File: src/rtl/au_pkg.sv
// au_pkg: shared widths, opcode encodings and state enum for the arithmetic unit.
// The divider datapath is only built when AU_DIV_EN is defined.
package au_pkg;
    localparam int DATA_WIDTH   = 16;
    localparam int OPCODE_WIDTH = 4;
    localparam int CNT_W        = $clog2(DATA_WIDTH + 1);

    typedef enum logic [1:0] {
        OP_ADD = 2'b00,
        OP_SUB = 2'b01,
        OP_MUL = 2'b10,
        OP_DIV = 2'b11
    } au_op_e;

    typedef enum logic {
        IDLE,
        BUSY
    } state_e;

    localparam logic [DATA_WIDTH-1:0] DIV0_RESULT = '1;
endpackage

File: src/rtl/au_muldiv_core.sv
// au_muldiv_core: shared shift engine, shift-add multiply or restoring divide, one bit per step.
// The restoring-divide step exists only when AU_DIV_EN is defined; otherwise DIV yields 0.
module au_muldiv_core
    import au_pkg::*;
(
    input  logic                  Global_clk,
    input  logic                  Global_rst,
    input  logic                  start,
    input  logic                  step,
    input  logic                  div,
    input  logic [DATA_WIDTH-1:0] a,
    input  logic [DATA_WIDTH-1:0] b,
    output logic [DATA_WIDTH-1:0] result
);
    logic                  div_q;
    logic [DATA_WIDTH-1:0] r, q, d;

`ifdef AU_DIV_EN
    logic [DATA_WIDTH:0] trial;
    assign trial = {r, q[DATA_WIDTH-1]} - {1'b0, d};
`endif

    // r: product accumulator / remainder, q: multiplier / quotient, d: multiplicand / divisor
    always_ff @(posedge Global_clk) begin
        if (Global_rst) begin
            div_q <= 1'b0;
            r     <= '0;
            q     <= '0;
            d     <= '0;
        end else if (start) begin
            div_q <= div;
            r     <= '0;
            q     <= div ? a : b;
            d     <= div ? b : a;
        end else if (step) begin
`ifdef AU_DIV_EN
            if (div_q) begin
                r <= trial[DATA_WIDTH] ? {r[DATA_WIDTH-2:0], q[DATA_WIDTH-1]} : trial[DATA_WIDTH-1:0];
                q <= {q[DATA_WIDTH-2:0], ~trial[DATA_WIDTH]};
            end else
`endif
            begin
                r <= r + (q[0] ? d : '0);
                q <= q >> 1;
                d <= d << 1;
            end
        end
    end

`ifdef AU_DIV_EN
    assign result = div_q ? q : r;
`else
    assign result = div_q ? '0 : r;
`endif
endmodule

File: src/rtl/au.sv
// au: arithmetic unit with a fixed 17-edge start/ready handshake for ADD/SUB/MUL/DIV.
// Define AU_DIV_EN to build the divider; without it DIV completes with result 0.
module au
    import au_pkg::*;
(
    input  logic                    Global_clk,
    input  logic                    Global_rst,
    input  logic                    AU_op_enable,
    input  logic [OPCODE_WIDTH-1:0] Mode,
    input  logic [DATA_WIDTH-1:0]   AU_in1,
    input  logic [DATA_WIDTH-1:0]   AU_in2,
    output logic [DATA_WIDTH-1:0]   AU_out,
    output logic                    AU_ready
);
    state_e                state;
    logic [CNT_W-1:0]      cnt;
    logic                  valid_q;
    au_op_e                op_q, op_in;
    logic [DATA_WIDTH-1:0] addsub_q, core_res, done_res;
    logic                  accept, step, unused_imm;
`ifdef AU_DIV_EN
    logic                  b_zero_q;
`endif

    assign op_in      = au_op_e'(Mode[2:1]);
    assign accept     = (state == IDLE) && AU_op_enable;
    assign step       = (state == BUSY) && (cnt != CNT_W'(DATA_WIDTH));
    assign unused_imm = Mode[0];

    au_muldiv_core u_core (
        .Global_clk (Global_clk),
        .Global_rst (Global_rst),
        .start      (accept),
        .step       (step),
        .div        (op_in == OP_DIV),
        .a          (AU_in1),
        .b          (AU_in2),
        .result     (core_res)
    );

`ifdef AU_DIV_EN
    assign done_res = (op_q inside {OP_MUL, OP_DIV})
                    ? ((op_q == OP_DIV && b_zero_q) ? DIV0_RESULT : core_res) : addsub_q;
`else
    assign done_res = (op_q inside {OP_MUL, OP_DIV}) ? core_res : addsub_q;
`endif

    always_ff @(posedge Global_clk) begin
        if (Global_rst) begin
            state    <= IDLE;
            cnt      <= '0;
            valid_q  <= 1'b0;
            op_q     <= OP_ADD;
            addsub_q <= '0;
            AU_out   <= '0;
            AU_ready <= 1'b1;
`ifdef AU_DIV_EN
            b_zero_q <= 1'b0;
`endif
        end else if (state == IDLE) begin
            if (AU_op_enable) begin
                state    <= BUSY;
                cnt      <= '0;
                valid_q  <= Mode[OPCODE_WIDTH-1];
                op_q     <= op_in;
                addsub_q <= (op_in == OP_SUB) ? AU_in1 - AU_in2 : AU_in1 + AU_in2;
                AU_ready <= 1'b0;
`ifdef AU_DIV_EN
                b_zero_q <= (AU_in2 == '0);
`endif
            end
        end else if (cnt == CNT_W'(DATA_WIDTH)) begin
            state    <= IDLE;
            cnt      <= '0;
            AU_ready <= 1'b1;
            if (valid_q)
                AU_out <= done_res;
        end else begin
            cnt <= cnt + 1'b1;
        end
    end
endmodule

File: config.mk
export PLATFORM = ihp-sg13g2
export DESIGN_NAME = au
export DESIGN_NICKNAME = d
export VERILOG_FILES = /design/src/rtl/au_pkg.sv /design/src/rtl/au_muldiv_core.sv /design/src/rtl/au.sv
export SDC_FILE = /design/constraint.sdc
export NUM_CORES = 1
export LEC_CHECK = 0
export ABC_CLOCK_PERIOD_IN_PS = 3230
export CORE_MARGIN = 24
export CORE_UTILIZATION = 54
export DETAILED_ROUTE_END_ITERATION = 10
export DONT_BUFFER_PORTS = 1
export PLACE_DENSITY_LB_ADDON = 0.3
export REMOVE_ABC_BUFFERS = 1
export SYNTH_ARGS = -nofsm -noshare
export SYNTH_HDL_FRONTEND = slang
export SYNTH_HIERARCHICAL = 1
export SYNTH_SLANG_ARGS = --single-unit
File: constraint.sdc
create_clock -name Global_clk -period 3.23 [get_ports Global_clk]
set_input_delay 0.646 -clock Global_clk [delete_from_list [all_inputs] [get_ports Global_clk]]
set_output_delay 0.646 -clock Global_clk [all_outputs]
set_load 0.05 [all_outputs]
== Yosys cells after proc, flatten, opt, wreduce, memory -nomap -nowiden ==
Cells that the tools add are included.

* Input bits: 39
* Bits in registers: 91
* Output and inout port bits: 17
* Word-level logic and storage cells: 51

* Reduce and logical (&&, ||, !) cells: 9
* Bitwise operators: 1
* Eq/ne operators: 7
* Add/sub/neg operators: 4
* Muxes and demuxes: 19

{| class="wikitable"
|+ Operator list
! operator !! count
|-
| 16-bit 2-to-1 mux || 10
|-
| 16-bit adder || 2
|-
| 16-bit subtractor || 1
|-
| 5-bit 2-to-1 mux || 3
|-
| 2-bit equality test (second input constant) || 3
|-
| 1-bit 2-to-1 mux || 6
|-
| 2-bit nonzero test || 3
|-
| 5-bit by 1-bit adder with 5-bit output (second input constant) || 1
|-
| 5-bit equality test (second input constant) || 1
|-
| 5-bit != test (second input constant) || 1
|-
| 2-bit AND reduction || 2
|-
| 3-bit AND reduction || 1
|-
| 2-bit by 1-bit equality test with 1-bit output (second input constant) || 1
|-
| 1-bit logical AND || 2
|-
| 2-bit by 1-bit != test with 1-bit output (second input constant) || 1
|-
| 2-bit OR reduction || 1
|-
| 1-bit NOT || 1
|}

== Depth between registers and ports, before layout ==
Gate-level depths: netlist of the first run.

* Depth in word-level cells: 4
* Mapped depth: 15
* Depth with buffers taken out: 12

== Modules after synthesis ==
The synthesis of the first run kept the hierarchy.

{| class="wikitable"
|+ By module, submodules not included
! module !! instances !! area each (sq um) !! seq. area each (sq um) !! cells each
|-
| au_muldiv_core || 1 || 7168.4 || 2400.5 || 504
|-
| au || 1 || 5820.4 || 2008.5 || 447
|}

== Worst setup path after synthesis of the first run ==
OpenSTA, ideal clock, no wires.

* Path kind: input to register
* Start point: input AU_in2[1]
* End point: register addsub_q[15]
* Stages on the path: 15
* Path buffers: 3
* Arrival time: 2.530 ns
* Library setup time: 0.122 ns
* Data required time: 3.108 ns
* Path slack: 0.579 ns
* Cells stage by stage: buf_4 or4_1 or4_1 buf_4 mux2_1 a221oi_1 nand3_1 a22oi_1 buf_4 nor2_2 a221oi_1 nor4_1 or4_1 xnor2_1 a21oi_2

* Longest elaborated chain between the ends: 2
* Elaborated cells on any way between the ends: 3

{| class="wikitable"
|+ Ends and longest elaborated chain
! what !! RTL line !! source
|-
| from (decl) || au.sv:11 || <nowiki>input logic [DATA_WIDTH-1:0] AU_in2,</nowiki>
|-
| 16-bit adder or 16-bit subtractor (tied branches) || au.sv:66 || <nowiki>addsub_q <= (op_in == OP_SUB) ? AU_in1 - AU_in2 : AU_in1 + AU_in2;</nowiki>
|-
| 16-bit 2-to-1 mux * || au.sv:66 ||
|-
| to (signal assigned) || au.sv:66 ||
|-
| to (decl) || au.sv:19 || <nowiki>logic [DATA_WIDTH-1:0] addsub_q, core_res, done_res;</nowiki>
|}

Mark *: on every way between the ends. The rest lies on a longest branch, timed or not.
A chain may end at the register's enable or synchronous reset.

== Final worst setup path of the first run ==
* Start point: input AU_in2[0]
* End point: register addsub_q[15]

Same word-level chain as after synthesis.

==> out/qor.csv, run 1 <==
stage;metric;value;unit
place;dpl cells;1010;
global_routing;total congestion overflow;0;
cells_and_area;post-layout utilization of the core;59.47;%
sta;final hold violation count;0;
setup_path;cell repeated most along the worst path;sg13g2_or4_1;
sta;fin crit share;84.31;%
yosys;share of synthesized area spent on multiplexers;8.395;%
sta;final count of pins violating max slew;0;
sta;setup repair after global routing missed its margin;no;
floorplanning;initial core utilization;55.41;%
floorplanning;Top-Level Pins;56;
power;part of the total power dissipated in the clock network;35.6;%
status;run status;finished with violations;
floorplanning;Core Rows;40;
floorplanning;Die Y;203.1;um
cts;maximum clock path buffer count;2;
routing;final routed DRC violation total;0;
power;maximum vdd drop;0.002994;V
cells_and_area;number of diodes;0;
sta;number of max-fanout violations in the final report;1;
cells_and_area;final standard cell count with taps included and fillers excluded;1033;
power;total chip power;3.090;mW
power;PD cells;221.7;nW/um^2
power;combinational cell fraction of total power;11.9;%
cells_and_area;final cell area excluding filler cells;13940;sq um
routing;number of design-rule violations left by the first detailed-router iteration;347;
setup_path;startpoint kind of the worst setup timing path;input port;
cts;clock tree from TritonCTS;built;
cells_and_area;Final nets;1068;
setup_path;required time reported for the critical path endpoint;3.40;ns
yosys;syn_area_per_cell;13.66;sq um
yosys;proportion of synthesized chip area in sequential cells;33.94;%
status;violations in the final reports;max-fanout violations;
setup_path;type of the worst setup path;in -> reg;
cts;count of H-tree levels built during CTS;4;
routing;overall routed net length;23770;um
setup_path;maximum single-stage delay on the critical path;0.32;ns
yosys;YS warnings;4;
sta;final hold slack;0.2916;ns
setup_path;crit-path max FO;11;
cts;Clock Latency Late Sink;0.30;ns
sta;slew at the pin closest to its max-slew limit;0.4255;ns
floorplanning;die boundary width;203.1;um
sta;count of final setup violators;0;
yosys;combinational family with the most area after synthesis;simple AND/OR/NAND/NOR gates;
floorplanning;n_taps;0;
place;Detailed Place HPWL;18610;um
cells_and_area;layout cell share with drive strength beyond 1;3.485;%
yosys;post-synthesis instance area;12990;sq um
global_routing;largest net degree at the start of global routing;74;
setup_path;kind of capture point of the worst setup path;register;
place;number of buffers added on ports;0;
setup_path;Critical-path top delay cell;sg13g2_a221oi_1;
cts;number of instances resized during post-cts repair;0;
sta;fmax;0.3672;GHz
yosys;Yosys reg bits;90;
cells_and_area;post-synthesis to final-layout area growth;7.333;%
yosys;distinct cell type count after synthesis;38;
hold_path;classification of the worst-slack hold path;reg -> reg;
setup_path;number of cell instances on the worst register-to-register path;12;
setup_path;Cell Chain, Critical Path;or4_1 > or4_1 > mux2_1 > a221oi_1 > nand3_1 > a22oi_1 > nor2_2 > a221oi_1 > nor4_1 > or4_1 > xnor2_1 > a21oi_2;
routing;total via count after detailed routing;6353;
cts;number of buffers added by the clock tree synthesis step;17;
floorplanning;overall die area;41250;sq um
routing;router iterations before antenna repair;5;
global_routing;number of global-route vias before repair;6329;
power;cell-internal power;2.494;mW
cts;root buffer selected by CTS;sg13g2_buf_8;
yosys;post-synthesis share of cell area spent on xor and xnor gates;6.705;%
hold_path;hold-critical path depth;2;
yosys;Post-Syn Instances;951;
place;area post-placement;13160;sq um
cells_and_area;Filler cells;1315;
power;sequential cell fraction of total power;52.5;%
yosys;flip-flop cell with the highest count after synthesis;sg13g2_dfrbpq_1;
cts;sinks on the clock net;90;
yosys;share of the synthesized area in compound gates (AO/OA/AOI/OAI);13.77;%
global_routing;initial antenna violation count;0;
power;static leakage power;651.0;nW
sta;worst-case setup margin in the final layout;0.5067;ns
global_routing;combined global-route utilization of all metal layers;7.902;%
floorplanning;core region area;23440;sq um
sta;Layout Skew;0.004615;ns
sta;shortest clock period the worst path allows after layout;2.723;ns
cells_and_area;FF/Latch Area;4409;sq um
job;# Max-Cap Violations;0;
routing;count of antenna-violating nets left after detailed routing;0;
power;power spent charging and discharging nets;0.5962;mW
setup_path;data arrival time of the critical path;2.90;ns
sta;Fin Setup TNS;0;ns
global_routing;global-route wire length before repair;39280;um
cts;count of buffers added by post-CTS timing repair for setup;0;
place;worst-case setup slack after placement;0.2412;ns
place;GPL Wtd Cong;0.4862;
sta;Max-slew headroom;83.03;%
routing;Via density;6.150;
yosys;simple-gate share of the synthesized area;28.92;%
routing;final routed wire length divided by cell count;23.01;um
cts;number of buffers inserted for hold repair after clock tree synthesis;0;
cts;Clock Pin Slew Worst Setup and Hold Paths;0.03;ns
cells_and_area;area used by multi-input combinational logic;7506;sq um
power;Sw Share;19.29;%
flip-flops by register name, indices dropped and copies added (netlist names):
register and flops:
valid_q 1, u_core/div_q 1, cnt 5, state 1, u_core/q 16, AU_ready 1, AU_out 16, u_core/r 16
op_q 1, u_core/d 16, addsub_q 16
cell usage in the layout (no fill, tap or decap), types with 5 or more instances in the layout:
cell               n
sg13g2_xor2_1     16
sg13g2_tiehi      90
sg13g2_nor4_1      7
sg13g2_buf_1      52
sg13g2_a22oi_1    12
sg13g2_nand4_1    11
sg13g2_nor2b_1    33
sg13g2_nand3_1    19
sg13g2_or2_1      14
sg13g2_o21ai_1    51
sg13g2_a21oi_1    79
sg13g2_nor2_1    186
sg13g2_nor3_1     52
sg13g2_a21o_1     16
sg13g2_and4_1      5
sg13g2_and2_1     14
sg13g2_nand2_1    68
sg13g2_inv_1      36
sg13g2_and3_1      9
sg13g2_nand2b_1    7
sg13g2_or3_1       6
sg13g2_buf_16     16
sg13g2_dfrbpq_1   90
sg13g2_a221oi_1   15
sg13g2_inv_2       7
sg13g2_xnor2_1    44
sg13g2_mux2_1     59
layout make-up:
class                      count  share of cell area (%)
clock inverter                 6                  0.2343
sequential                    90                   31.62
multi-input combinational    741                   53.84
timing repair buffer          52                   2.707
tie                           90                   4.685
inverter                      37                   1.536
clock buffer                  17                   5.375
synthesized netlist by cell type, types with 9 or more instances:
cell	n	area [sq um]
sg13g2_a221oi_1	15	217.7
sg13g2_mux2_1	59	1070
sg13g2_or2_1	14	127.0
sg13g2_nor2b_1	33	299.4
sg13g2_o21ai_1	51	462.7
sg13g2_nor3_1	52	471.7
sg13g2_xor2_1	16	232.2
sg13g2_a21oi_1	79	716.7
sg13g2_nand2_1	68	493.5
sg13g2_nand3_1	19	172.4
sg13g2_nand4_1	11	119.8
sg13g2_nor2_1	186	1350
sg13g2_dfrbpq_1	90	4409
sg13g2_a22oi_1	12	130.2
sg13g2_buf_1	57	413.7
sg13g2_a21o_1	16	203.2
sg13g2_inv_1	30	163.3
sg13g2_and3_1	9	114.3
sg13g2_buf_8	11	259.5
sg13g2_xnor2_1	44	638.7
sg13g2_buf_4	10	145.2
sg13g2_and2_1	14	127.0
cells by family (layout without fill, tap and decap cells):
logic type,count (synthesis),in the layout
compound gates,177,177
xor+xnor,60,60
buf+inv,118,112
flops,90,90
mux,60,60
other cells,2,90
simple gates,444,444
power by group through the flow:
stage               sequential [mW]  clock, mW  combinational [mW]
floorplan                      1.63          0               0.287
global placement               1.64          0               0.357
detailed placement             1.64          0               0.364
CTS                            1.62       1.12               0.366
global route                   1.63       1.16               0.415
finish                         1.62       1.10               0.367
critical path, delay by kind of cell:
| family | cells | cell delay [ns] |
|---|---|---|
| AOI/OAI and AO/OA | 4 | 0.86 |
| xor gates and xnor gates | 1 | 0.12 |
| muxes | 1 | 0.15 |
| and+or+nand+nor | 6 | 1.12 |
per-layer routing:
metal	wire length, um	track usage [%]
Metal3	10190	12.25
Metal2	12640	20.06
Metal4	945	0.1697
Metal5	0	0
final timing paths:
kind / endpoint / slack (ns) / from
worst max-delay path: addsub_q[15]$_SDFFE_PP0P_ / 0.51 / AU_in2[0]
worst min-delay path: valid_q$_SDFFE_PP0P_ / 0.29 / valid_q$_SDFFE_PP0P_
worst max register to register: u_core/r[13]$_SDFFE_PP0P_ / 0.82 / u_core/d[0]$_SDFFE_PP0P_
worst min register to register: valid_q$_SDFFE_PP0P_ / 0.29 / valid_q$_SDFFE_PP0P_
Power figures use the tool's default switching activity.
==> run 2, diff against run 1 <==
--- a/config.mk
+++ b/config.mk
@@ -5,7 +5,8 @@
 export SDC_FILE = /design/constraint.sdc
 export NUM_CORES = 1
 export LEC_CHECK = 0
-export ABC_CLOCK_PERIOD_IN_PS = 3230
+export ABC_AREA = 1
+export ABC_CLOCK_PERIOD_IN_PS = 2400
 export CORE_MARGIN = 24
 export CORE_UTILIZATION = 54
 export DETAILED_ROUTE_END_ITERATION = 10
==> constraint.sdc (replaced) <==
create_clock -name Global_clk -period 2.4 [get_ports Global_clk]
set_input_delay 0.48 -clock Global_clk [delete_from_list [all_inputs] [get_ports Global_clk]]
set_output_delay 0.48 -clock Global_clk [all_outputs]
set_load 0.05 [all_outputs]
==> out/qor.csv, run 2 <==
stage;metric;value;unit;change
setup_path;data arrival time of the critical path;2.35;ns;-0.55 ns
setup_path;cell repeated most along the worst path;sg13g2_nand2_2;;
sta;Layout Skew;0.01919;ns;+0.01457 ns
cts;root buffer selected by CTS;sg13g2_buf_8;;
cts;Clock Pin Slew Worst Setup and Hold Paths;0.03;ns;about the same
power;maximum vdd drop;0.003275;V;+9.4%
cts;clock tree from TritonCTS;built;;
yosys;proportion of netlist area held by the largest area contributor;41.19;%;+7.3 points
floorplanning;overall die area;35640;sq um;-14%
setup_path;type of the worst setup path;in -> reg;;
status;run status;finished with violations;;
power;sequential cell fraction of total power;52.9;%;+0.4 points
yosys;proportion of synthesized chip area in sequential cells;41.19;%;+7.3 points
place;worst-case setup slack after placement;-0.07872;ns;-0.3199 ns
cts;Clock Latency Late Sink;0.30;ns;about the same
yosys;largest area contributor in the netlist;sg13g2_dfrbpq_1;;
place;GPL Wtd Cong;0.4971;;+2.2%
setup_path;critical path buffer and inverter count;1;;+1
cts;number of buffers added by the clock tree synthesis step;17;;unchanged
setup_path;Critical-path top delay cell;sg13g2_and2_2;;
yosys;Yosys reg bits;90;;unchanged
power;combinational cell fraction of total power;11.5;%;-0.4 points
cells_and_area;most common cell after layout, fill and taps aside;sg13g2_a21oi_1;;
cells_and_area;post-synthesis to final-layout area growth;15.87;%;
sta;fmax;0.4583;GHz;
floorplanning;die boundary width;188.8;um;-7.0%
place;Detailed Place HPWL;17340;um;-6.8%
status;violations in the final reports;max-fanout violations;;
sta;number of max-fanout violations in the final report;1;;unchanged
sta;final hold slack;0.2391;ns;-0.05242 ns
yosys;flip-flop cell with the highest count after synthesis;sg13g2_dfrbpq_1;;
sta;shortest clock period the worst path allows after layout;2.182;ns;
hold_path;classification of the worst-slack hold path;in -> reg;;
cells_and_area;layout cell share with drive strength beyond 1;7.180;%;+3.7 points
cts;number of buffers inserted for hold repair after clock tree synthesis;0;;unchanged
cells_and_area;number of diodes;0;;unchanged
sta;slew at the pin closest to its max-slew limit;0.3475;ns;-0.07797 ns
place;area post-placement;11610;sq um;-12%
global_routing;combined global-route utilization of all metal layers;8.358;%;+0.46 points
setup_path;crit-path max FO;4;;-7
power;static leakage power;485.6;nW;-25%
setup_path;required time reported for the critical path endpoint;2.57;ns;-0.83 ns
sta;setup repair after global routing missed its margin;no;;
setup_path;CP top delay family;simple AND/OR/NAND/NOR gates;;
routing;router iterations before antenna repair;4;;-1
place;number of buffers added on ports;0;;unchanged
floorplanning;initial core utilization;55.93;%;+0.52 points
floorplanning;n_taps;0;;unchanged
power;cell-internal power;3.331;mW;+34%
yosys;post-synthesis instance area;10700;sq um;-18%
routing;number of design-rule violations left by the first detailed-router iteration;330;;-4.9%
sta;worst-case setup margin in the final layout;0.2181;ns;-0.2886 ns
routing;overall routed net length;21730;um;-8.6%
floorplanning;Top-Level Pins;56;;unchanged
yosys;YS warnings;4;;unchanged
power;Sw Share;20.06;%;+0.77 points
cells_and_area;Final nets;996;;-6.7%
cells_and_area;final standard cell count with taps included and fillers excluded;961;;-7.0%
routing;final routed DRC violation total;0;;unchanged
yosys;Post-Syn Instances;807;;-15%
setup_path;maximum single-stage delay on the critical path;0.16;ns;-0.16 ns
routing;count of antenna-violating nets left after detailed routing;0;;unchanged
yosys;top cells by area, synth;sg13g2_dfrbpq_1 (41%), sg13g2_a21oi_1 (14%), sg13g2_o21ai_1 (10%);;
setup_path;kind of capture point of the worst setup path;register;;
yosys;distinct cell type count after synthesis;33;;-13%
floorplanning;Core Rows;36;;-10%
place;dpl cells;937;;-7.2%
power;power spent charging and discharging nets;0.8359;mW;+40%
cts;sinks on the clock net;90;;unchanged
yosys;ranking of synthesized cells by instance count;sg13g2_a21oi_1 (164), sg13g2_o21ai_1 (120), sg13g2_inv_1 (94);;
floorplanning;Die Y;188.8;um;-7.0%
sta;fin crit share;90.91;%;
routing;Via density;5.971;;-2.9%
cts;count of H-tree levels built during CTS;4;;unchanged
power;part of the total power dissipated in the clock network;35.6;%;about the same
routing;total via count after detailed routing;5738;;-9.7%
setup_path;startpoint kind of the worst setup timing path;input port;;
routing;final routed wire length divided by cell count;22.61;um;-1.8%
global_routing;number of global-route vias before repair;5503;;-13%
global_routing;initial antenna violation count;0;;unchanged
yosys;syn_area_per_cell;13.26;sq um;-2.9%
cells_and_area;final cell area excluding filler cells;12400;sq um;-11%
cells_and_area;most frequent cells in the layout;sg13g2_a21oi_1 (163), sg13g2_o21ai_1 (120), sg13g2_inv_1 (100);;
sta;final hold violation count;0;;unchanged
floorplanning;core region area;19140;sq um;-18%
global_routing;global-route wire length before repair;35170;um;-10%
setup_path;Cell Chain, Critical Path;inv_1 > nand2_2 > o21ai_1 > and2_2 > nand2_2 > nand2_2 > xnor2_1 > xor2_1 > nand2_2 > nand3_1 > nand3_1 > nand2_2 > nand2_2 > nand2_2 > nand3_1 > nand2_1 > nand3_1 > nand2_2 > nand2_2 > nand2_2 > nand2_2 > nand2b_2 > nor2b_2 > nor2b_2;;
sta;final count of pins violating max slew;0;;unchanged
sta;count of final setup violators;0;;unchanged
yosys;cell with the most instances after synthesis;sg13g2_a21oi_1;;
power;total chip power;4.167;mW;+35%
power;PD cells;336.0;nW/um^2;+52%
cts;maximum clock path buffer count;2;;unchanged
sta;Max-slew headroom;86.14;%;+3.1 points
global_routing;total congestion overflow;0;;unchanged
job;# Max-Cap Violations;0;;unchanged
global_routing;largest net degree at the start of global routing;17;;-77%
==> run 2: cell type report <==
cell class | count | area [sq um]
Multi-Input combinational cell | 575 | 5394
Tie cell | 90 | 653.2
Clock inverter | 6 | 32.66
Inverter | 97 | 537.1
Clock buffer | 17 | 749.3
Fill cell | 1005 | 6737
Sequential cell | 90 | 4409
Timing Repair Buffer | 86 | 626.0
==> run 2: repair_timing <==
item	CTS	global route
gates resized for setup	0	1
endpoints found under the setup margin	0	1
setup buffers	0	1
==> run 2: final timing paths <==
| check | from | endpoint | slack (ns) | depth (start not counted) |
|---|---|---|---|---|
| max | AU_in2[1] | addsub_q[15]$_SDFFE_PP0P_ | 0.22 | 24 |
| min | Global_rst | cnt[4]$_SDFFE_PP0P_ | 0.24 | 1 |
| max reg2reg | u_core/q[0]$_SDFFE_PP0P_ | u_core/r[15]$_SDFFE_PP0P_ | 0.40 | 22 |
| min reg2reg | addsub_q[1]$_SDFFE_PP0P_ | addsub_q[1]$_SDFFE_PP0P_ | 0.31 | 2 |
==> run 2: metal layers <==
metal	track usage, %	wire [um]	share of wire [%]
Metal4	0.2227	919	4.2
Metal5	0	39	0.18
Metal2	20.79	11050	51
Metal3	13.25	9718	45
==> run 2: power by group through the flow <==
stage          clock network (mW)  registers (mW)  logic [mW]
2_1_floorplan                   0            2.21       0.331
3_3_place_gp                    0            2.22       0.448
3_5_place_dp                    0            2.22       0.466
4_1_cts                      1.51            2.20       0.470
5_1_grt                      1.57            2.21       0.542
6_report                     1.48            2.20       0.478
==> run 2: metrics by stage <==
step,util (%),setup TNS (ns)
after floorplan,-,-3.226
after global placement,60.65,-0.01161
after detailed placement,60.65,-0.1758
after CTS,64.73,0
after global routing,64.80,0
final,64.80,0
==> run 2: cells by family (layout without fill, tap and decap cells) <==
kind of cell,count (synthesis),after routing,share of synthesized area [%]
xor+xnor,40,40,5.425
simple gates,234,234,18.89
buf+inv,140,206,8.324
compound gates,301,301,26.04
flops,90,90,41.19
other cells,2,90,0.1356
==> run 3, diff against run 2 <==
--- a/config.mk
+++ b/config.mk
@@ -8,10 +8,11 @@
 export ABC_AREA = 1
 export ABC_CLOCK_PERIOD_IN_PS = 2400
 export CORE_MARGIN = 24
-export CORE_UTILIZATION = 54
+export CORE_UTILIZATION = 50
 export DETAILED_ROUTE_END_ITERATION = 10
 export DONT_BUFFER_PORTS = 1
 export PLACE_DENSITY_LB_ADDON = 0.3
+export RECOVER_POWER = 100
 export REMOVE_ABC_BUFFERS = 1
 export SYNTH_ARGS = -nofsm -noshare
 export SYNTH_HDL_FRONTEND = slang
==> out/qor.csv, run 3 (synthesized netlist as in run 2, its figures left out) <==
stage;metric;value;unit;change
cts;clock tree from TritonCTS;built;;
setup_path;cell repeated most along the worst path;sg13g2_nand2_2;;
cells_and_area;layout cell share with drive strength beyond 1;6.217;%;-0.96 points
global_routing;combined global-route utilization of all metal layers;7.640;%;-0.72 points
cts;number of buffers added by the clock tree synthesis step;17;;unchanged
routing;count of antenna-violating nets left after detailed routing;0;;unchanged
sta;shortest clock period the worst path allows after layout;2.205;ns;+0.02313 ns
status;violations in the final reports;max-fanout violations;;
setup_path;required time reported for the critical path endpoint;2.58;ns;about the same
setup_path;Cell Chain, Critical Path;inv_1 > nand2_2 > o21ai_1 > and2_2 > nand2_2 > nor3_2 > nor2_2 > a21oi_2 > o21ai_1 > a21oi_2 > nand2b_2 > nor2_2 > nand2_2 > o21ai_1 > xnor2_1 > nand2b_1 > nor2b_2 > nand2_2 > nand3_1 > nand2_1 > nor2b_2 > nor2b_2;;
cells_and_area;FF/Latch Area;4409;sq um;unchanged
sta;fin crit share;91.88;%;+0.96 points
sta;Max-slew headroom;84.91;%;-1.2 points
global_routing;number of global-route vias before repair;5379;;-2.3%
cts;Clock Pin Slew Worst Setup and Hold Paths;0.03;ns;about the same
setup_path;endpoint of the worst-slack reg-to-reg timing path;u_core/r[14]$_SDFFE_PP0P_;;
floorplanning;Die Y;194.3;um;+2.9%
power;maximum vdd drop;0.006359;V;+94%
hold_path;classification of the worst-slack hold path;in -> reg;;
setup_path;crit-path max FO;5;;+1
setup_path;number of cell instances on the worst register-to-register path;21;;-4.5%
place;GPL Wtd Cong;0.4840;;-2.6%
sta;number of max-fanout violations in the final report;1;;unchanged
routing;total via count after detailed routing;5360;;-6.6%
sta;final hold violation count;0;;unchanged
cells_and_area;final cell area excluding filler cells;12280;sq um;-1.0%
cells_and_area;Filler cells;1224;;+22%
global_routing;global-route wire length before repair;32790;um;-6.8%
cells_and_area;final standard cell count with taps included and fillers excluded;949;;-1.2%
hold_path;endpoint of the worst hold path;u_core/d[0]$_SDFFE_PP0P_;;
sta;setup repair after global routing missed its margin;no;;
sta;count of final setup violators;0;;unchanged
cells_and_area;most frequent cells in the layout;sg13g2_a21oi_1 (164), sg13g2_o21ai_1 (120), sg13g2_inv_1 (100);;
routing;Via density;5.648;;-5.4%
sta;worst-case setup margin in the final layout;0.1949;ns;-0.02313 ns
setup_path;Critical-path top delay cell;sg13g2_and2_2;;
setup_path;kind of capture point of the worst setup path;register;;
cells_and_area;area used by multi-input combinational logic;5356;sq um;-0.71%
floorplanning;Core Rows;38;;+5.6%
cts;Clock Latency Late Sink;0.30;ns;about the same
routing;final routed DRC violation total;0;;unchanged
job;# Max-Cap Violations;0;;unchanged
floorplanning;n_taps;0;;unchanged
routing;overall routed net length;20420;um;-6.0%
floorplanning;overall die area;37760;sq um;+5.9%
sta;final count of pins violating max slew;0;;unchanged
place;Detailed Place HPWL;16390;um;-5.5%
place;worst-case setup slack after placement;-0.06956;ns;+0.009160 ns
global_routing;largest net degree at the start of global routing;17;;unchanged
cells_and_area;Final nets;984;;-1.2%
sta;fmax;0.4535;GHz;-1.0%
cells_and_area;number of diodes;0;;unchanged
routing;router iterations before antenna repair;4;;unchanged
routing;final routed wire length divided by cell count;21.51;um;-4.8%
power;PD cells;338.2;nW/um^2;+0.66%
cts;count of H-tree levels built during CTS;4;;unchanged
setup_path;worst reg2reg path startpoint;u_core/q[0]$_SDFFE_PP0P_;;
setup_path;maximum single-stage delay on the critical path;0.16;ns;about the same
cts;number of buffers inserted for hold repair after clock tree synthesis;0;;unchanged
cts;count of buffers added by post-CTS timing repair for setup;0;;unchanged
status;run status;finished with violations;;
hold_path;Worst Min Path Start;Global_rst;;
floorplanning;die boundary width;194.3;um;+2.9%
place;dpl cells;925;;-1.3%
place;area post-placement;11520;sq um;-0.75%
setup_path;type of the worst setup path;in -> reg;;
floorplanning;Top-Level Pins;56;;unchanged
cells_and_area;post-synthesis to final-layout area growth;14.70;%;
setup_path;startpoint kind of the worst setup timing path;input port;;
cts;number of instances resized during post-cts repair;0;;unchanged
setup_path;CP top delay family;simple AND/OR/NAND/NOR gates;;
global_routing;initial antenna violation count;0;;unchanged
cts;root buffer selected by CTS;sg13g2_buf_8;;
floorplanning;initial core utilization;51.06;%;-4.9 points
cells_and_area;most common cell after layout, fill and taps aside;sg13g2_a21oi_1;;
power;static leakage power;585.5;nW;+21%
setup_path;Reg2Reg Setup Slack;0.37;ns;-0.03 ns
floorplanning;core region area;20960;sq um;+9.5%
cts;sinks on the clock net;90;;unchanged
place;number of buffers added on ports;0;;unchanged
routing;number of design-rule violations left by the first detailed-router iteration;189;;-43%
hold_path;hold-critical path depth;1;;unchanged
setup_path;critical path buffer and inverter count;1;;unchanged
cts;maximum clock path buffer count;2;;unchanged
sta;Layout Skew;0.006422;ns;-0.01276 ns
sta;slew at the pin closest to its max-slew limit;0.3783;ns;+0.03080 ns
setup_path;data arrival time of the critical path;2.39;ns;+0.04 ns
global_routing;total congestion overflow;0;;unchanged
-- run 3: power breakdown --
group | internal (mW) | switching [mW] | total [mW]
sequential | 2.15 | 0.0487 | 2.20
combinational | 0.166 | 0.291 | 0.457
clock | 1.00 | 0.489 | 1.49
-- run 3: metrics by stage --
step	hold slack [ns]	setup TNS [ns]	power, mW	util (%)
2_1_floorplan	0.2653	-3.226	2.538	-
3_3_place_gp	0.2905	0	2.658	54.96
3_5_place_dp	0.2933	-0.08707	2.670	54.96
4_1_cts	0.2166	0	4.172	58.69
5_1_grt	0.2133	0	4.306	58.57
6_report	0.2363	0	4.152	58.57
-- run 3: metal layers --
metal	track usage, %	share of wire [%]	wire length, um
Metal5	0	0.044	9
Metal4	0	2.3	472
Metal3	13.04	47	9520
Metal2	18.04	51	10410
-- run 3: final cells by class --
class / instances / area share, %
timing repair buffer: 74 / 4.390
sequential: 90 / 35.91
clock inverter: 6 / 0.2660
inverter: 97 / 4.375
tie: 90 / 5.321
clock buffer: 17 / 6.104
multi-input combinational: 575 / 43.63
-- run 3: worst max path at each step --
stage | start | to | slack, ns | cells past startpoint
floorplan | AU_op_enable | u_core/q[0]$_SDFFE_PP0P_ | -0.15 | 6
global placement | AU_in2[1] | addsub_q[15]$_SDFFE_PP0P_ | 0.02 | 22
detailed placement | AU_in2[1] | addsub_q[15]$_SDFFE_PP0P_ | -0.07 | 22
CTS | AU_in2[1] | addsub_q[15]$_SDFFE_PP0P_ | 0.22 | 22
global route | AU_in2[0] | addsub_q[15]$_SDFFE_PP0P_ | 0.007 | 22
finish | AU_in2[0] | addsub_q[15]$_SDFFE_PP0P_ | 0.19 | 22
-- run 3: worst reg2reg max path, stage delays in order (launching register included) --
cell and delay (ns):
sg13g2_dfrbpq_1 0.25, sg13g2_nand3_1 0.16, sg13g2_o21ai_1 0.17, sg13g2_nand2_1 0.07
sg13g2_nand2_1 0.07, sg13g2_nand2_2 0.05, sg13g2_nand2_1 0.06, sg13g2_nand2_2 0.05
sg13g2_nand2_1 0.06, sg13g2_nand2_1 0.08, sg13g2_nand2_1 0.06, sg13g2_nand2_1 0.07
sg13g2_nand2_2 0.04, sg13g2_nand3_1 0.12, sg13g2_nand2_2 0.06, sg13g2_nand3_1 0.12
sg13g2_nand2_2 0.06, sg13g2_nand3_1 0.09, sg13g2_nand2_1 0.08, sg13g2_nand3_1 0.10
sg13g2_nand2_2 0.06, sg13g2_a21oi_2 0.05
